This run uses the ASAP7 PDK with modified .lib files. The gates' delay, capacitance and power values were changed, so the results differ from those of the original ASAP7. The other PDK files (.lef, .gds, wire RC) are unchanged.

==> src/rtl/mem_arb_pkg.sv <==
// Shared definitions for the two-port data-memory arbiter.
//   state_t      : arbiter ownership state (IDLE / OWN0 / OWN1)
//   P0, P1       : port index constants used to index grant vectors
//   ADDR_W_DEF   : default word-address width
//   DATA_W_DEF   : default data width
package mem_arb_pkg;

  typedef enum logic [1:0] {
    IDLE = 2'd0,
    OWN0 = 2'd1,
    OWN1 = 2'd2
  } state_t;

  localparam int unsigned P0 = 0;
  localparam int unsigned P1 = 1;

  localparam int unsigned ADDR_W_DEF = 8;
  localparam int unsigned DATA_W_DEF = 32;

endpackage

==> src/rtl/mem_arb_pick.sv <==
// Combinational winner select for the data-memory arbiter.
// Optional feature macro: MEM_ARB_ROUND_ROBIN_EN (round-robin tie-break when
// both ports request in IDLE; otherwise port 0 has fixed priority).
// Ports:
//   req          in  [1:0] request vector, bit N = port N
//   state        in        current ownership state; OWNx restricts eligibility to port x
//   last         in        index of the most recently granted port
//   favour_other in        set in the cycle after a forced lock release; the
//                          port that lost the lock yields to the other one
//   gnt          out [1:0] one-hot (or zero) winner vector
module mem_arb_pick
  import mem_arb_pkg::*;
(
  input  logic [1:0] req,
  input  state_t     state,
  input  logic       last,
  input  logic       favour_other,
  output logic [1:0] gnt
);

  logic [1:0] elig;
  logic       use_last;

  always_comb begin
`ifdef MEM_ARB_ROUND_ROBIN_EN
    use_last = 1'b1;
`else
    // Fixed priority, except right after a timeout when the aborted port
    // (recorded in last) must give way.
    use_last = favour_other;
`endif

    elig = req;
    case (state)
      OWN0:    elig = req & 2'b01;
      OWN1:    elig = req & 2'b10;
      default: elig = req;
    endcase

    gnt = elig;
    if (elig == 2'b11) begin
      gnt = (use_last && !last) ? 2'b10 : 2'b01;
    end
  end

endmodule

==> src/rtl/mem_arbiter.sv <==
// Two-port arbiter sharing the data memory between the processor (port 0)
// and a loader/debug master (port 1). One access per cycle, registered read
// data with latency 1, locked bursts with a forced-release timeout.
// Optional feature macro: MEM_ARB_ROUND_ROBIN_EN (see mem_arb_pick).
// Ports:
//   clk, rst                 clock; synchronous active-low reset
//   pN_req/wr/lock/addr/wdata port N request, direction, burst lock, address, write data
//   pN_gnt                   combinational grant (access performed this edge)
//   pN_rvalid/pN_rdata       registered read response
//   lock_abort               1-cycle pulse after a lock timed out
//   mem_wr/addr/wdata/rdata  data memory interface (combinational read)
module mem_arbiter
  import mem_arb_pkg::*;
#(
  parameter int unsigned ADDR_W   = ADDR_W_DEF,
  parameter int unsigned DATA_W   = DATA_W_DEF,
  parameter int unsigned LOCK_MAX = 16
) (
  input  logic              clk,
  input  logic              rst,
  input  logic              p0_req,
  input  logic              p0_wr,
  input  logic              p0_lock,
  input  logic [ADDR_W-1:0] p0_addr,
  input  logic [DATA_W-1:0] p0_wdata,
  output logic              p0_gnt,
  output logic              p0_rvalid,
  output logic [DATA_W-1:0] p0_rdata,
  input  logic              p1_req,
  input  logic              p1_wr,
  input  logic              p1_lock,
  input  logic [ADDR_W-1:0] p1_addr,
  input  logic [DATA_W-1:0] p1_wdata,
  output logic              p1_gnt,
  output logic              p1_rvalid,
  output logic [DATA_W-1:0] p1_rdata,
  output logic              lock_abort,
  output logic              mem_wr,
  output logic [ADDR_W-1:0] mem_addr,
  output logic [DATA_W-1:0] mem_wdata,
  input  logic [DATA_W-1:0] mem_rdata
);

  localparam int unsigned     CW       = $clog2(LOCK_MAX);
  localparam logic [CW-1:0]   CNT_LAST = CW'(LOCK_MAX - 1);

  state_t        state, state_nx;
  logic          last, last_nx;
  logic [CW-1:0] cnt, cnt_nx;
  logic          abort_nx;
  logic          own_lock;
  logic [1:0]    pick;
  logic [1:0]    gnt;

  mem_arb_pick u_pick (
    .req          ({p1_req, p0_req}),
    .state        (state),
    .last         (last),
    .favour_other (lock_abort),
    .gnt          (pick)
  );

  assign gnt    = rst ? pick : '0;
  assign p0_gnt = gnt[P0];
  assign p1_gnt = gnt[P1];

  always_comb begin
    mem_addr  = p0_addr;
    mem_wdata = p0_wdata;
    mem_wr    = 1'b0;
    if (gnt[P1]) begin
      mem_addr  = p1_addr;
      mem_wdata = p1_wdata;
      mem_wr    = p1_wr;
    end else if (gnt[P0]) begin
      mem_wr    = p0_wr;
    end
  end

  always_comb begin
    state_nx = state;
    cnt_nx   = cnt;
    abort_nx = 1'b0;
    last_nx  = (|gnt) ? gnt[P1] : last;
    own_lock = (state == OWN1) ? p1_lock : p0_lock;

    case (state)
      IDLE: begin
        // In the cycle after a timeout the aborted port (== last) may be
        // granted but cannot take the lock again.
        if (gnt[P0] && p0_lock && !(lock_abort && !last)) begin
          state_nx = OWN0;
          cnt_nx   = CW'(1);
        end else if (gnt[P1] && p1_lock && !(lock_abort && last)) begin
          state_nx = OWN1;
          cnt_nx   = CW'(1);
        end
      end
      OWN0, OWN1: begin
        if (!own_lock) begin
          state_nx = IDLE;
          cnt_nx   = '0;
        end else if (cnt == CNT_LAST) begin
          state_nx = IDLE;
          cnt_nx   = '0;
          abort_nx = 1'b1;
          last_nx  = (state == OWN1);
        end else begin
          cnt_nx   = cnt + 1'b1;
        end
      end
      default: begin
        state_nx = IDLE;
        cnt_nx   = '0;
      end
    endcase
  end

  always_ff @(posedge clk) begin
    if (!rst) begin
      state      <= IDLE;
      last       <= 1'b1;
      cnt        <= '0;
      lock_abort <= 1'b0;
      p0_rvalid  <= 1'b0;
      p1_rvalid  <= 1'b0;
      p0_rdata   <= '0;
      p1_rdata   <= '0;
    end else begin
      state      <= state_nx;
      last       <= last_nx;
      cnt        <= cnt_nx;
      lock_abort <= abort_nx;
      p0_rvalid  <= gnt[P0] & ~p0_wr;
      p1_rvalid  <= gnt[P1] & ~p1_wr;
      if (gnt[P0] && !p0_wr) p0_rdata <= mem_rdata;
      if (gnt[P1] && !p1_wr) p1_rdata <= mem_rdata;
    end
  end

endmodule

==> config.mk <==
export PLATFORM = asap7
export DESIGN_NAME = mem_arbiter
export DESIGN_NICKNAME = d
export VERILOG_FILES = /design/src/rtl/mem_arb_pkg.sv /design/src/rtl/mem_arb_pick.sv /design/src/rtl/mem_arbiter.sv
export SDC_FILE = /design/constraint.sdc
export NUM_CORES = 1
export LEC_CHECK = 0
export ABC_CLOCK_PERIOD_IN_PS = 340
export BUFFER_PORTS_ARGS = -buffer_cell BUFx2_ASAP7_75t_R
export CORE_MARGIN = 1.5
export CORE_UTILIZATION = 45
export CORNER = TC
export CTS_BUF_LIST = BUFx8_ASAP7_75t_R
export DETAILED_ROUTE_END_ITERATION = 8
export PLACE_DENSITY = 0.8
export SYNTH_ARGS = -nofsm -noshare
export SYNTH_HDL_FRONTEND = slang
export SYNTH_HIERARCHICAL = 1
export SYNTH_MINIMUM_KEEP_SIZE = 0
export SYNTH_SLANG_ARGS = --single-unit
export TC_NLDM_LIB_FILES = /design/modified/asap7sc7p5t_AO_RVT_TT_nldm_211120.lib /design/modified/asap7sc7p5t_INVBUF_RVT_TT_nldm_220122.lib /design/modified/asap7sc7p5t_OA_RVT_TT_nldm_211120.lib /design/modified/asap7sc7p5t_SIMPLE_RVT_TT_nldm_211120.lib /design/modified/asap7sc7p5t_SEQ_RVT_TT_nldm_220123.lib
==> constraint.sdc <==
# times in ps, capacitances in fF
create_clock -name clk -period 340 [get_ports clk]
set_input_delay 68 -clock clk [delete_from_list [all_inputs] [get_ports clk]]
set_output_delay 68 -clock clk [all_outputs]
set_load 2 [all_outputs]
==> asap7_excerpts/config.mk <==
# Excerpt of asap7/config.mk
# The design's config.mk overrides what is set with ?=.
export DONT_USE_CELLS          = *x1p*_ASAP7* *xp*_ASAP7*
export DONT_USE_CELLS          += SDF* ICG*
export IO_PLACER_H             ?= M4
export IO_PLACER_V             ?= M5
export MIN_ROUTING_LAYER       ?= M2
export MIN_CLK_ROUTING_LAYER   ?= M4
export MAX_ROUTING_LAYER       ?= M7
==> asap7_excerpts/tech.lef <==
# Excerpt of asap7/lef/asap7_tech_1x_201209.lef
LAYER M1
  TYPE ROUTING ;
  DIRECTION VERTICAL ;
  PITCH 0.036 ;
  WIDTH 0.018 ;
END M1
LAYER M2
  TYPE ROUTING ;
  DIRECTION HORIZONTAL ;
  WIDTH 0.018 ;
  PITCH 0.045 0.036 ;
END M2
LAYER M3
  TYPE ROUTING ;
  DIRECTION VERTICAL ;
  PITCH 0.036 ;
  WIDTH 0.018 ;
END M3
LAYER M4
  TYPE ROUTING ;
  DIRECTION HORIZONTAL ;
  PITCH 0.048 ;
  WIDTH 0.024 ;
END M4
LAYER M5
  TYPE ROUTING ;
  DIRECTION VERTICAL ;
  PITCH 0.048 ;
  WIDTH 0.024 ;
END M5
LAYER M6
  TYPE ROUTING ;
  DIRECTION HORIZONTAL ;
  PITCH 0.064 ;
  WIDTH 0.032 ;
END M6
LAYER M7
  TYPE ROUTING ;
  DIRECTION VERTICAL ;
  PITCH 0.064 ;
  WIDTH 0.032 ;
  TYPE ROUTING ;
  DIRECTION VERTICAL ;
END M7
# Excerpt of asap7/lef/asap7sc7p5t_28_R_1x_220121a.lef
SITE asap7sc7p5t
  CLASS CORE ;
  SIZE 0.054 BY 0.270 ;
END asap7sc7p5t
==> asap7_excerpts/setRC.tcl <==
# Excerpt of asap7/setRC.tcl
# Resistance in kohm and capacitance in fF, per um of wire. Final timing uses extracted values instead.
set_layer_rc -layer M2 -resistance 4.62311E-02 -capacitance 1.84542E-01
set_layer_rc -layer M3 -resistance 3.63251E-02 -capacitance 1.53955E-01
set_layer_rc -layer M4 -resistance 2.03083E-02 -capacitance 1.89434E-01
set_layer_rc -layer M5 -resistance 1.93005E-02 -capacitance 1.71593E-01
set_layer_rc -layer M6 -resistance 1.18619E-02 -capacitance 1.76146E-01
set_layer_rc -layer M7 -resistance 1.25311E-02 -capacitance 1.47030E-01
set_wire_rc -signal -resistance 3.23151E-02 -capacitance 1.73323E-01
set_wire_rc -clock -resistance 5.13971E-02 -capacitance 1.44549E-01
==> asap7_excerpts/modified/cells.lib <==
/* modified .lib: these are not the original PDK's values */
/* Excerpt of the modified library that the flow read. Cells: for some kinds of gate, the type with
   the most instances after synthesis of run 1. Some cells of the worst setup path after layout of
   run 1 are included. Some of that path's arcs have their delay table, with only the index points
   near the path's slews and loads. Of an arc's conditions, only those that set its delay on the
   path are kept. Further tables are examples, with their first few index points only. All files
   have the units and conditions of the first. Everything else is left out. */
/* /design/modified/asap7sc7p5t_AO_RVT_TT_nldm_211120.lib (modified) */
library (asap7sc7p5t_AO_RVT_TT_nldm_211120) {
  delay_model : table_lookup;
  capacitive_load_unit (1,ff);
  leakage_power_unit : "1pW";
  time_unit : "1ps";
  voltage_unit : "1V";
  nom_voltage : 0.7;
  lu_table_template (delay_template_7x7_x1) {
    variable_1 : input_net_transition;
    variable_2 : total_output_net_capacitance;
  }
  power_lut_template (power_template_7x7_x1) {
    variable_1 : input_transition_time;
    variable_2 : total_output_net_capacitance;
  }
  cell (AO21x1_ASAP7_75t_R) {
    area : 0.08748;
    leakage_power () {
      value : 57.0265;
    }
    pin (Y) {
      direction : output;
      function : "(A1 * A2) + (B)";
      max_capacitance : 46.08;
      internal_power () {
        related_pin : "B";
        when : "(!A1 * !A2)";
        rise_power (power_template_7x7_x1) {
          index_1 ("5, 10");
          index_2 ("0.72, 1.44, 2.88");
          values ( \
            "0.14049, 0.146125, 0.150739", \
            "0.134708, 0.140024, 0.144807" \
          );
        }
      }
    }
    pin (A1) {
      direction : input;
      capacitance : 0.639429;
    }
    pin (A2) {
      direction : input;
      capacitance : 0.655523;
    }
    pin (B) {
      direction : input;
      capacitance : 0.656348;
    }
  }
  cell (AO221x1_ASAP7_75t_R) {
    area : 0.1458;
    pin (Y) {
      direction : output;
      function : "(A1 * A2) + (B1 * B2) + (C)";
      max_capacitance : 46.08;
      timing () {
        related_pin : "A1";
        timing_sense : positive_unate;
        timing_type : combinational;
        when : "(A2 * B1 * !B2 * !C)";
        cell_fall (delay_template_7x7_x1) {
          index_1 ("5, 10, 20");
          index_2 ("0.72, 1.44");
          values ( \
            "22.1802, 24.9257", \
            "23.1058, 25.8553", \
            "24.6917, 27.4533" \
          );
        }
      }
    }
    pin (A1) {
      direction : input;
      capacitance : 0.542696;
    }
    pin (A2) {
      direction : input;
      capacitance : 0.503247;
    }
    pin (B1) {
      direction : input;
      capacitance : 0.595511;
    }
    pin (B2) {
      direction : input;
      capacitance : 0.557697;
    }
    pin (C) {
      direction : input;
      capacitance : 0.553907;
    }
  }
}
/* /design/modified/asap7sc7p5t_INVBUF_RVT_TT_nldm_220122.lib (modified) */
library (asap7sc7p5t_INVBUF_RVT_TT_nldm_211120) {
  lu_table_template (delay_template_7x7_x1) {
    variable_1 : input_net_transition;
    variable_2 : total_output_net_capacitance;
  }
  cell (BUFx2_ASAP7_75t_R) {
    area : 0.0729;
    leakage_power () {
      value : 107.777;
    }
    pin (Y) {
      direction : output;
      function : "A";
      max_capacitance : 92.16;
    }
    pin (A) {
      direction : input;
      capacitance : 0.560993;
    }
  }
  cell (BUFx6f_ASAP7_75t_R) {
    area : 0.1458;
    pin (Y) {
      direction : output;
      function : "A";
      max_capacitance : 184.32;
      timing () {
        related_pin : "A";
        timing_sense : positive_unate;
        timing_type : combinational;
        cell_rise (delay_template_7x7_x1) {
          index_1 ("40, 80");
          index_2 ("5.76, 11.52");
          values ( \
            "35.3479, 40.9217", \
            "44.3353, 50.0061" \
          );
        }
      }
    }
    pin (A) {
      direction : input;
      capacitance : 1.26301;
    }
  }
  cell (INVx1_ASAP7_75t_R) {
    area : 0.04374;
    leakage_power () {
      value : 27.1142;
    }
    pin (Y) {
      direction : output;
      function : "!A";
      max_capacitance : 46.08;
    }
    pin (A) {
      direction : input;
      capacitance : 0.471145;
    }
  }
  cell (INVx2_ASAP7_75t_R) {
    area : 0.05832;
    pin (Y) {
      direction : output;
      function : "!A";
      max_capacitance : 92.16;
      timing () {
        related_pin : "A";
        timing_sense : negative_unate;
        timing_type : combinational;
        cell_rise (delay_template_7x7_x1) {
          index_1 ("20, 40, 80");
          index_2 ("2.88, 5.76");
          values ( \
            "14.9674, 20.9883", \
            "20.2843, 28.0893", \
            "27.515, 38.4813" \
          );
        }
      }
    }
    pin (A) {
      direction : input;
      capacitance : 0.906536;
    }
  }
}
/* /design/modified/asap7sc7p5t_OA_RVT_TT_nldm_211120.lib (modified) */
library (asap7sc7p5t_OA_RVT_TT_nldm_211120) {
  lu_table_template (delay_template_7x7_x1) {
    variable_1 : input_net_transition;
    variable_2 : total_output_net_capacitance;
  }
  cell (OA211x2_ASAP7_75t_R) {
    area : 0.11664;
    leakage_power () {
      value : 158.446;
    }
    pin (Y) {
      direction : output;
      function : "(A1 * B * C) + (A2 * B * C)";
      max_capacitance : 92.16;
      timing () {
        related_pin : "B";
        timing_sense : positive_unate;
        timing_type : combinational;
        when : "(A1 * A2 * C)";
        cell_fall (delay_template_7x7_x1) {
          index_1 ("10, 20");
          index_2 ("5.76, 11.52");
          values ( \
            "35.9239, 44.0583", \
            "38.4503, 46.5923" \
          );
        }
      }
    }
    pin (A1) {
      direction : input;
      capacitance : 0.468568;
    }
    pin (A2) {
      direction : input;
      capacitance : 0.496232;
    }
    pin (B) {
      direction : input;
      capacitance : 0.37806;
    }
    pin (C) {
      direction : input;
      capacitance : 0.388276;
    }
  }
}
/* /design/modified/asap7sc7p5t_SIMPLE_RVT_TT_nldm_211120.lib (modified) */
library (asap7sc7p5t_SIMPLE_RVT_TT_nldm_211120) {
  lu_table_template (delay_template_7x7_x1) {
    variable_1 : input_net_transition;
    variable_2 : total_output_net_capacitance;
  }
  power_lut_template (power_template_7x7_x1) {
    variable_1 : input_transition_time;
    variable_2 : total_output_net_capacitance;
  }
  cell (AND3x1_ASAP7_75t_R) {
    area : 0.08748;
    leakage_power () {
      value : 62.4712;
    }
    pin (Y) {
      direction : output;
      function : "(A * B * C)";
      max_capacitance : 46.08;
      timing () {
        related_pin : "A";
        timing_sense : positive_unate;
        timing_type : combinational;
        cell_rise (delay_template_7x7_x1) {
          index_1 ("5, 10, 20");
          index_2 ("0.72, 1.44");
          values ( \
            "18.1797, 21.319", \
            "19.2552, 22.4338", \
            "21.634, 24.7213" \
          );
        }
      }
      internal_power () {
        related_pin : "C";
        rise_power (power_template_7x7_x1) {
          index_1 ("5, 10");
          index_2 ("0.72, 1.44");
          values ( \
            "0.0951883, 0.0993406", \
            "0.0920581, 0.0960201" \
          );
        }
      }
    }
    pin (A) {
      direction : input;
      capacitance : 0.660526;
    }
    pin (B) {
      direction : input;
      capacitance : 0.619377;
    }
    pin (C) {
      direction : input;
      capacitance : 0.618565;
    }
  }
  cell (NAND2x1_ASAP7_75t_R) {
    area : 0.08748;
    leakage_power () {
      value : 44.7054;
    }
    pin (Y) {
      direction : output;
      function : "(!A) + (!B)";
      max_capacitance : 46.08;
    }
    pin (A) {
      direction : input;
      capacitance : 1.14861;
    }
    pin (B) {
      direction : input;
      capacitance : 1.14878;
    }
  }
  cell (NAND2x2_ASAP7_75t_R) {
    area : 0.1458;
    pin (Y) {
      direction : output;
      function : "(!A) + (!B)";
      max_capacitance : 92.16;
      timing () {
        related_pin : "A";
        timing_sense : negative_unate;
        timing_type : combinational;
        cell_rise (delay_template_7x7_x1) {
          index_1 ("10, 20, 40");
          index_2 ("2.88, 5.76, 11.52");
          values ( \
            "11.3971, 15.8764, 24.604", \
            "14.2044, 18.6473, 27.3961", \
            "19.2154, 24.3854, 33.2263" \
          );
        }
      }
    }
    pin (A) {
      direction : input;
      capacitance : 2.22958;
    }
    pin (B) {
      direction : input;
      capacitance : 2.36584;
    }
  }
  cell (NOR2x1_ASAP7_75t_R) {
    area : 0.08748;
    leakage_power () {
      value : 59.9058;
    }
    pin (Y) {
      direction : output;
      function : "(!A * !B)";
      max_capacitance : 46.08;
      timing () {
        related_pin : "A";
        timing_sense : negative_unate;
        timing_type : combinational;
        cell_rise (delay_template_7x7_x1) {
          index_1 ("5, 10, 20");
          index_2 ("0.72, 1.44, 2.88");
          values ( \
            "6.55228, 8.53302, 12.4351", \
            "7.6138, 9.61018, 13.5326", \
            "9.2992, 11.5207, 15.4641" \
          );
        }
      }
    }
    pin (A) {
      direction : input;
      capacitance : 0.89121;
    }
    pin (B) {
      direction : input;
      capacitance : 0.90529;
    }
  }
  cell (OR2x2_ASAP7_75t_R) {
    area : 0.08748;
    leakage_power () {
      value : 78.0967;
    }
    pin (Y) {
      direction : output;
      function : "(A) + (B)";
      max_capacitance : 92.16;
      timing () {
        related_pin : "A";
        timing_sense : positive_unate;
        timing_type : combinational;
        cell_rise (delay_template_7x7_x1) {
          index_1 ("5, 10, 20");
          index_2 ("1.44, 2.88, 5.76");
          values ( \
            "17.3818, 20.5512, 26.221", \
            "19.0391, 22.2236, 27.8959", \
            "22.2026, 25.3459, 31.016" \
          );
        }
      }
    }
    pin (A) {
      direction : input;
      capacitance : 0.491515;
    }
    pin (B) {
      direction : input;
      capacitance : 0.505141;
    }
  }
}
/* /design/modified/asap7sc7p5t_SEQ_RVT_TT_nldm_220123.lib (modified) */
library (asap7sc7p5t_SEQ_RVT_TT_nldm_220123) {
  lu_table_template (delay_template_7x7) {
    variable_1 : input_net_transition;
    variable_2 : total_output_net_capacitance;
  }
  power_lut_template (passive_power_template_7x1) {
    variable_1 : input_transition_time;
  }
  cell (DFFHQNx1_ASAP7_75t_R) {
    area : 0.2916;
    leakage_power () {
      value : 195.276;
    }
    pin (QN) {
      direction : output;
      function : "IQN";
      max_capacitance : 46.08;
      timing () {
        related_pin : "CLK";
        timing_sense : non_unate;
        timing_type : rising_edge;
        cell_fall (delay_template_7x7) {
          index_1 ("10, 20");
          index_2 ("0.72, 1.44, 2.88, 5.76");
          values ( \
            "36.2942, 40.3222, 46.726, 56.2945", \
            "38.8132, 42.8423, 49.2448, 58.8158" \
          );
        }
      }
    }
    pin (CLK) {
      direction : input;
      capacitance : 0.398778;
      internal_power () {
        when : "(!D * !QN)";
        fall_power (passive_power_template_7x1) {
          index_1 ("5, 10");
          values ( \
            "0.981261, 0.975393" \
          );
        }
      }
    }
    pin (D) {
      direction : input;
      capacitance : 0.46941;
    }
    ff (IQN,IQNN) {
      clocked_on : "CLK";
      next_state : "!D";
    }
  }
}
Results with the modified .lib:
# Cells and area after synthesis of run 1, for the excerpt's cell types
[synth_cells_by_type] cell_type="AND3x1" n=112 total_area_um2=9.798
[synth_cells_by_type] cell_type="INVx1" n=79 total_area_um2=3.455
[synth_cells_by_type] cell_type="DFFHQNx1" n=74 total_area_um2=21.578
[synth_cells_by_type] cell_type="AO21x1" n=63 total_area_um2=5.511
[synth_cells_by_type] cell_type="BUFx2" n=15 total_area_um2=1.094
[synth_cells_by_type] cell_type="BUFx6f" n=9 total_area_um2=1.312
[synth_cells_by_type] cell_type="NOR2x1" n=4 total_area_um2=0.350
[synth_cells_by_type] cell_type="OR2x2" n=4 total_area_um2=0.350
[synth_cells_by_type] cell_type="NAND2x1" n=3 total_area_um2=0.262
[synth_cells_by_type] cell_type="AO221x1" n=2 total_area_um2=0.292
[synth_cells_by_type] cell_type="OA211x2" n=2 total_area_um2=0.233
[synth_cells_by_type] cell_type="INVx2" n=2 total_area_um2=0.117
[synth_cells_by_type] cell_type="NAND2x2" n=1 total_area_um2=0.146
[synth_cells_by_type] cell_type="types not in the excerpt (16)" n=82 total_area_um2=9.244
[synth_cells_by_type] cell_type="total" n=452 total_area_um2=53.742

# Worst setup path after layout of run 1, arc by arc
# With extracted wires. A load is pins plus wire; the timer also models wire resistance, so a delay can differ from the table's value at that load.
[layout_launch] path_type="reg-to-output" launch_clk_at_ps=70.1
[layout_path_arcs] cell_type="DFFHQNx1" arc="CLK to QN" edges="rise to fall" input_wire_delay_ps=0.0 in_slew_ps=19.2 fanout=2 load_cap_fF=1.71 arc_delay_ps=43.8 out_arrival_ps=113.9
[layout_path_arcs] cell_type="INVx2" arc="A to Y" edges="fall to rise" input_wire_delay_ps=0.1 in_slew_ps=20.9 fanout=3 load_cap_fF=3.12 arc_delay_ps=15.6 out_arrival_ps=129.6
[layout_path_arcs] cell_type="INVx3" arc="A to Y" edges="rise to fall" input_wire_delay_ps=0.3 in_slew_ps=18.8 fanout=5 load_cap_fF=3.35 arc_delay_ps=11.3 out_arrival_ps=141.2
[layout_path_arcs] cell_type="AO221x1" arc="A1 to Y" edges="fall to fall" input_wire_delay_ps=0.4 in_slew_ps=12.8 fanout=2 load_cap_fF=1.03 arc_delay_ps=24.7 out_arrival_ps=166.3
[layout_path_arcs] cell_type="OA211x2" arc="B to Y" edges="fall to fall" input_wire_delay_ps=0.1 in_slew_ps=11.0 fanout=5 load_cap_fF=8.01 arc_delay_ps=38.9 out_arrival_ps=205.2
[layout_path_arcs] cell_type="NAND2x2" arc="A to Y" edges="fall to rise" input_wire_delay_ps=1.1 in_slew_ps=30.1 fanout=6 load_cap_fF=9.90 arc_delay_ps=27.4 out_arrival_ps=233.7
[layout_path_arcs] cell_type="BUFx6f" arc="A to Y" edges="rise to rise" input_wire_delay_ps=1.0 in_slew_ps=45.1 fanout=8 load_cap_fF=6.29 arc_delay_ps=36.5 out_arrival_ps=271.3
[layout_path_arcs] cell_type="AO21x1" arc="A2 to Y" edges="rise to rise" input_wire_delay_ps=1.5 in_slew_ps=20.0 fanout=1 load_cap_fF=0.72 arc_delay_ps=16.3 out_arrival_ps=289.1
[layout_path_arcs] cell_type="BUFx3" arc="A to Y" edges="rise to rise" input_wire_delay_ps=0.1 in_slew_ps=8.5 fanout=1 load_cap_fF=2.27 arc_delay_ps=23.2 out_arrival_ps=312.4
[layout_path_end] arrival_time_ps=312.7 t_required_ps=272.0 slack_ps=-40.7

Results with the modified .lib:
==> results.txt, run 1 <==
* Outcome: finished with violations
- Violated checks: setup timing
- In the synthesized netlist the dominant register cell turns out to be DFFHQNx1.
- For this block, the via count after detailed routing is roughly 5k.
- After global routing the overflow that remains totals 0.
- Final number of hold-violating endpoints: 0
- DRC violations left: 0
* Clock latency on the worst-skew pair: around 70 ps
- Via count of the first global-routing pass: 4851
* Max-cap violations: 0
- TritonCTS built the clock tree.
- Yosys instantiated no cell more often than AND3x1.
- Final total power: 821 uW
- Top-Level Pins: 230
- Global-route wire length before repair: roughly 2.4 mm
* Count of cell instances traversed by the critical path: 8
- Max Root-Sink Buffers: 2
- Netlist area before placement: 53.7 um^2
- For this block, the routed nets add up to 1.56 mm of wire.
* Post-route design area: 74.8 um^2
* Largest delay contributor family on the critical path: buffers and inverters
- Average vias per placed instance: roughly 6.5
- Amount of wire on M4 after detailed routing: around 280 um
- The analysis attributes to cell leakage a power of between 0.05 and 0.06 uW.
- IO buf count: between 200 and 250
- Summed over all nets, the switching power comes to between 150 and 200 uW.
- All-Layer GR Usage: 9.39%
* Core outline area: 118 um^2
- In the post-route analysis, the smallest setup slack over all paths is -40.7 ps.
- The path class of the tightest hold or removal check is in -> reg.
* Setup violations, final: between 40 and 50
- Cell Pwr Density: around 11000 mW/mm^2
* Synth Instances: approximately 450
- Relative contribution of combinational cells to total power: 18.5%
- Row generation in the floorplan step produced 40 rows.
- By count the netlist is led by 112 x AND3x1, 79 x INVx1, 74 x DFFHQNx1, 63 x AO21x1, 51 x AO21x2.
* Placement-stage cell area: between 70 and 80 um^2
- Adding up every negative setup slack in the final design gives -1473 ps.
* Final Cycle Share: 112%
- From bottom edge to top edge, the die measures between 10 and 15 um.
* End of the critical path: mem_wdata[15]
* Antenna Diode Count: 0
- STA classifies the critical path startpoint as a flop.
- Async set or reset register ratio after synthesis: 0%
- TritonCTS Sinks: between 70 and 80
* Core Util, Final: between 60% and 70%
* Clock network power share: around 24%
* DIE AREA: a little under 200 um^2
- In this run, synthesis produced a sequential element count of between 70 and 80.
- The internal power of the cells totals 664 uW.
- The synthesized netlist contains 29 unique library cells.
- The signal on the critical path passes through INVx2 > INVx3 > AO221x1 > OA211x2 > NAND2x2 > BUFx6f > AO21x1 > BUFx3.
* Worst Setup End Kind: primary output
* Area growth, synth to finish: 39.1%
- Critical R2R Capture: p0_rdata[12]
- Based on the critical path, the design can be clocked at up to 2630 MHz.
* Launch point of the worst path: state[0]
- Measured in cells, the most critical reg-to-reg path has a length of 10.
- Critical register-to-register path startpoint: state[0]
- Proportion of synthesized chip area in sequential cells: ~40%
- Initial standard-cell utilization of the core: about 46%
- In this design, the stage delay of the slowest critical-path cell is 44 ps.
* HPWL Detailed: between 1 and 1.5 mm
* Area share of the largest cell type after synthesis: approximately two fifths
- Clock edge transition at the registers on the reported setup and hold paths: around 20 ps
- The layer flagged by global routing as most heavily used is M2.
- Pin count of the biggest net entering global routing: 43
* M3 layer usage reported by global route: 17.2%
- Global routing used under 10% of the available M4 tracks.
- Yosys printed 33 warnings.
- Unrepaired setup endpoints after global routing: true
- The detailed router put a total of approximately 510 um of wire on M2.
- Actual transition at the worst max-transition pin: 141 ps
* Placer's final routability congestion estimate: around 0.6
- M2 Use GR: 17.9%
- Crit-path slowest cell: DFFHQNx1
- Biggest area consumer among synthesized cells: DFFHQNx1
* Crit-path max FO: 8
- For this run, the detailed router's first-pass iteration total came to 4.
* First DRT Iteration DRCs: 115
* Post-route antenna net violation count: 0
- Critical Setup Path Class: reg -> out
- CTS root buf: BUFx8
* Arrival time at the worst endpoint: ~310 ps
* Endpoint required time on the critical path: between 200 and 300 ps
* Final standard cell count with taps included and fillers excluded: 764
* H-Tree Level Count: 3
- Summed over all nets, wire length on M3 after detailed routing comes to 653 um.
- Min cycle time layout: 381 ps
- Slew HR: 55.8%
* Number of CTS-inserted buffers: 9
- Top post-synthesis cells by area: DFFHQNx1 40%, AND3x1 18%, AO21x1 10%
- In this run the horizontal extent of the chip is between 10 and 15 um.
- VDD sags by at most roughly 7400 uV.
- Flop2flop setup slack: between 50 and 60 ps
- Fraction of layout instances using a drive strength above 1: about half
- Per report_power, the sequential group accounts for 57.1% of the total.
* Number of placed cells counting well taps: around 740
- When the netlist entered floorplanning its net count stood at approximately 570.
* Post-DR wirelength/cell: slightly above 2 um
- Total Nets Final: 799
- Worst Path Buf+Inv: 4
- Largest clock skew in the final design: approximately 3.3 ps
- A synthesized cell averages approximately 0.12 um^2.
- Net switching is a little under a fifth of the power.
- Max Slew Vio Count: 0
## how the worst min path moves through the flow
stage / startpoint / to / slack [ps] / cells past startpoint
after detailed placement: cnt[2] / cnt[2] / 57 / 2
final: mem_rdata[28] / p0_rdata[28] / 23 / 2
after CTS: mem_rdata[29] / p0_rdata[29] / 22 / 2
after floorplan: cnt[3] / lock_abort / 55 / 2
after global placement: cnt[2] / cnt[2] / 58 / 2
after global routing: mem_rdata[29] / p0_rdata[29] / 20 / 2
## per-stage QoR
stage	hold WS [ps]	setup slack (ps)
finish	22.7	-40.7
global route	20.1	-50.3
CTS	22.2	-38.5
detailed placement	57.4	3.64
global placement	57.6	5.72
floorplan	55.1	12.3
## power by group through the flow
stage	clock network [uW]	logic [uW]	registers, uW
after global placement	0	141	486
final	201	152	469
after global routing	210	158	469
after detailed placement	0	142	486
after CTS	202	152	469
after floorplan	0	89.5	485
## layout make-up
class,count,area (um^2)
Inverter,83,3.83
Multi-Input combinational cell,259,24.1
Clock inverter,5,0.408
Sequential cell,74,21.6
Tap cell,80,2.33
Fill cell,617,43.0
Timing Repair Buffer,252,20.6
Clock buffer,11,1.92
## flip-flops by register name, indices dropped and copies added, names as in the netlist
signal	cells
state	2
p0_rvalid	1
cnt	4
lock_abort	1
p0_rdata	32
p1_rdata	32
p1_rvalid	1
last	1
## logic make-up (layout without fill, tap and decap cells)
logic type             Yosys count  count (layout)  share of synthesized area, %
AOI/OAI and AO/OA              123             124                          22.0
buffers and inverters          121             351                          15.5
DFF                             74              74                          40.2
and+or+nand+nor                134             135                          22.3
## per-layer routing
metal | up-vias | share of wire, %
M1 | 1961 | -
M2 | 2452 | 33
M3 | 457 | 42
M4 | 113 | 18
M5 | 0 | 7.1
M6 | 0 | 0
M7 | - | 0
## cell usage in the layout (no fill, tap or decap), types with 2 or more instances in the layout
cell      instances
INVx2             5
AO32x1            3
AO21x2           51
AO221x1           2
NOR2x1            4
INVx4             4
NAND2x2           2
BUFx2           191
AND5x1            2
OA211x2           3
BUFx8            11
BUFx12f           2
BUFx3            46
INVx1            76
NAND2x1           3
AND4x1            3
DFFHQNx1         74
OR2x2             4
INVx5             2
AO21x1           63
AND3x1          112
BUFx6f           11
## what timing repair did
item                                    CTS  global route
pin swaps                                37             3
endpoints found under the setup margin   43            42
setup buffers                             4             0
gates resized for setup                  56             2
hold buffers                              0             0
gates cloned                              6             0
No activity file was read; power rests on OpenSTA's default activity.
==> run 2, diff against run 1 <==
--- a/config.mk
+++ b/config.mk
@@ -5,6 +5,7 @@
 export SDC_FILE = /design/constraint.sdc
 export NUM_CORES = 1
 export LEC_CHECK = 0
+export ABC_AREA = 1
 export ABC_CLOCK_PERIOD_IN_PS = 340
 export BUFFER_PORTS_ARGS = -buffer_cell BUFx2_ASAP7_75t_R
 export CORE_MARGIN = 1.5
Results with the modified .lib:
==> run 2 against run 1 <==
Net effect: the flow still finishes with violations (setup timing); critical path depth increased by 2; register-to-register slack better by 4 ps; combinational power up 130%; synthesized area is 1.3% lower; clock power fell by 4%; global-route usage rose by 0.86 points; hold slack better by 0.40 ps; utilization is 3.0 points higher; total power is 30% higher; final cell count grew 0.52%; via count is 0.92% higher; critical path type unchanged; critical endpoint is now mem_wdata[19].
==> results.txt, run 2 <==
* Average vias per placed instance: roughly 6.5
- The first detailed-routing pass took 4 iterations.
- Number of CTS-inserted buffers: 9
* Final standard cell count with taps included and fillers excluded: between 700 and 800
- In this run the tool buffered the top-level ports with 229 buffer cells.
- Fraction of layout instances using a drive strength above 1: between 40 and 50%
* Count of cells along the worst register-to-register path: 10
* Max Root-Sink Buffers: 2
- Critical register-to-register path startpoint: state[1]
- In this run the worst path has a maximum fanout of 7.
- With fillers left out, the area of the finished cells amounts to between 70 and 80 um^2.
- CTS tree: done
* Cells traversed along the worst timing path: INVx2 > INVx3 > OAI21x1 > NOR2x1 > NOR2x2 > NAND2x2 > BUFx6f > BUFx12f > AO21x1 > BUFx3
- After synthesis, flip-flops and latches occupy roughly two fifths of the total area.
- AND3x1 is the most common cell in the netlist.
- Area share of the largest cell type after synthesis: 40.7%
- DIE AREA: 192 um^2
* CTS Hold Buffers Added: 0
- The repair_antennas step left the layout with diodes totalling 0.
* Pin count of the biggest net entering global routing: 45
- Clock skew on the completed layout was measured at 3.34 ps.
- Outcome: finished with violations
* Placement-stage cell area: between 70 and 80 um^2
* First DRT Iteration DRCs: between 80 and 90
* DRC violations left: 0
* Clock network power share: 18.0%
- Leaving out fill and tap cells, the most frequent cell in the layout is BUFx2.
- Sorting the synthesized cells by how often they occur yields 104 x AND3x1, 82 x INVx1, 77 x AO21x1, 74 x DFFHQNx1, 29 x AO21x2.
- The worst register-to-register path ends at p1_rdata[9].
- When the netlist entered floorplanning its net count stood at 574.
- Routed wire length on M3: just under 700 um
- Highest-count cells in the layout ignoring fill and taps: 187 x BUFx2, 104 x AND3x1, 77 x INVx1, 77 x AO21x1, 74 x DFFHQNx1
* Overflow after GRT: 0
- Initial standard-cell utilization of the core: ~47%
- The area growth from synthesis to layout is 42.6%.
- Number of placed cells counting well taps: 739
* Peak VDD IR: between 6000 and 7000 uV
- Global routing consumed, over all layers together, about a tenth of the routing resources.
- The H-tree generated during clock tree synthesis spans 3 levels.
- Counting I/O delays and the setup requirement, the final critical path takes 358 ps.
* Max-cap violations: 0
* M2 wire length: about 560 um
- Global-route wire length before repair: roughly 2.5 mm
* Final number of hold-violating endpoints: 0
- For the pin with the worst max-slew slack, the measured transition is ~170 ps.
- At the worst endpoint, the required time is 272 ps.
- Worst Hold Path Cells: 2
- Top-Level Pins: 230
- Derived from the worst setup path, the maximum achievable clock frequency is 2790 MHz.
- Dividing the detail-routed wire length by the instance count gives around 2.1 um.
* Switch share: 24.5%
* Clock edge transition at the registers on the reported setup and hold paths: ~19 ps
* Prevailing post-synth register cell: DFFHQNx1
- Setup violations, final: between 40 and 50
- The worst setup path is launched from a flop.
- Core outline area: about 110 um^2
- Counting flops with an async set or reset pin after synthesis yields a share of 0%.
- From bottom edge to top edge, the die measures between 10 and 15 um.
- Counting every sink on the clock net gives 74.
- By area the synthesized netlist is led by DFFHQNx1 41%, AND3x1 17%, AO21x1 13%.
- The floorplan step set the die width to ~14 um.
* Synth Instances: ~450
- Clock latency on the worst-skew pair, taken at its later pin, is between 60 and 70 ps.
* Vias after detailed routing: around 5k
* Critical Setup Path Class: reg -> out
- The number of different library cells used by synthesis comes to 24.
- In this run the register-to-register setup slack is approximately 56 ps.
- Leakage dissipation: roughly 0.055 uW
- After the last flow step, the layout net total stands at a little over 800.
- Across all hold checks on the routed design, the worst slack comes to 23.1 ps.
* Slew HR: 47.1%
- Post-route antenna net violation count: 0
- Once layout is complete, the utilization of the core stands at around two thirds.
- Arrival time at the worst endpoint: 290 ps
- Std-Cell Rows: 39
- Cell Pwr Density: 14200 mW/mm^2
* Placer's final routability congestion estimate: 0.560
- The worst hold path terminates at p0_rdata[17].
- Fill cells in the final layout number 610.
* Switching power: 263 uW
- Crit-path slowest cell: DFFHQNx1
* Via count of the first global-routing pass: between 4k and 5k
- After detailed routing, the M4 layer carries roughly 330 um of wire.
- Final Cycle Share: 105%
- Cell-internal power: just over 800 uW
* Violated checks: setup timing
- Grouping stages by cell kind, the critical path spends the most delay in buffers and inverters.
- Netlist area before placement: ~53 um^2
- Worst Path Buf+Inv: 5
- The final number of max-transition violations is 0.
* Min-Delay Startpoint: mem_rdata[17]
- In this run the mean area of a mapped cell was between 0.1 and 0.15 um^2.
- Relative contribution of combinational cells to total power: around a third
- After layout, the worst setup slack is -17.8 ps.
- For this run, the slowest stage of the critical path takes around 43 ps.
- Biggest area consumer among synthesized cells: DFFHQNx1
- Setup repair after global routing could not meet its margin everywhere.
* CTS root buf: BUFx8
- Worst Setup End Kind: primary output
- Registers are responsible for between 40 and 50% of the overall power.
* HPWL Detailed: 1.26 mm
* Synth Register Bits: 74
- The worst hold path belongs to the class in -> reg.
- The Yosys step of the flow raised 33 warnings.
- For this block, the routed nets add up to between 1.5 and 2 mm of wire.
- In the final layout, the registers with the most flip-flops are p0_rdata: 32 flops, p1_rdata: 32 flops, cnt: 4 flops.
## run 2: how the worst max path moves through the flow
| stage | from | endpoint | cells past startpoint |
|---|---|---|---|
| floorplan | state[0] | mem_wr | 9 |
| global placement | rst | cnt[0] | 4 |
| detailed placement | rst | cnt[0] | 4 |
| CTS | state[1] | mem_wdata[19] | 10 |
| global route | state[1] | mem_wdata[19] | 10 |
| finish | state[1] | mem_wdata[19] | 10 |
## run 2: final cells by class
class,count,area [um^2],area share [%]
sequential,74,21.6,28.5
inverter,86,3.99,5.28
multi-input combinational,262,24.6,32.5
tap,78,2.27,3.01
clock inverter,3,0.233,0.308
clock buffer,11,1.92,2.54
timing repair buffer,254,21.0,27.8
## run 2: cells by family after synthesis
logic type,Yosys count,share of synthesized area [%]
simple gates,139,24.2
flops,74,40.7
buf+inv,118,12.9
compound gates,121,21.6
xor+xnor,2,0.605
## run 2: layer usage
metal  part of all wire [%]  GRT usage [%]  vias to the layer above
M5                      4.1           3.40                        0
M4                       20           7.50                       71
M7                        0              0                        -
M6                        0              0                        0
M1                        -              -                     1943
M3                       42           18.4                      446
M2                       34           21.4                     2569
## run 2: timing repair
item | CTS | global route
gates cloned | 3 | 0
pin swaps | 8 | 2
endpoints found under the setup margin | 41 | 41
setup buffers | 12 | 0
resized for setup | 69 | 1
## run 2: metrics by stage
step / total power [uW] / TNS, ps / setup slack (ps)
6_report: 1070 / -592 / -17.8
5_1_grt: 1100 / -1102 / -30.9
4_1_cts: 1070 / -475 / -16.2
3_5_place_dp: 858 / 0 / 26.5
3_3_place_gp: 855 / 0 / 24.7
2_1_floorplan: 769 / 0 / 66.8
## run 2: power by group through the flow
stage / clock (uW) / sequential [uW] / combinational (uW)
floorplan: 0 / 546 / 223
global placement: 0 / 547 / 308
detailed placement: 0 / 547 / 311
CTS: 195 / 530 / 348
global route: 204 / 530 / 364
finish: 193 / 530 / 349
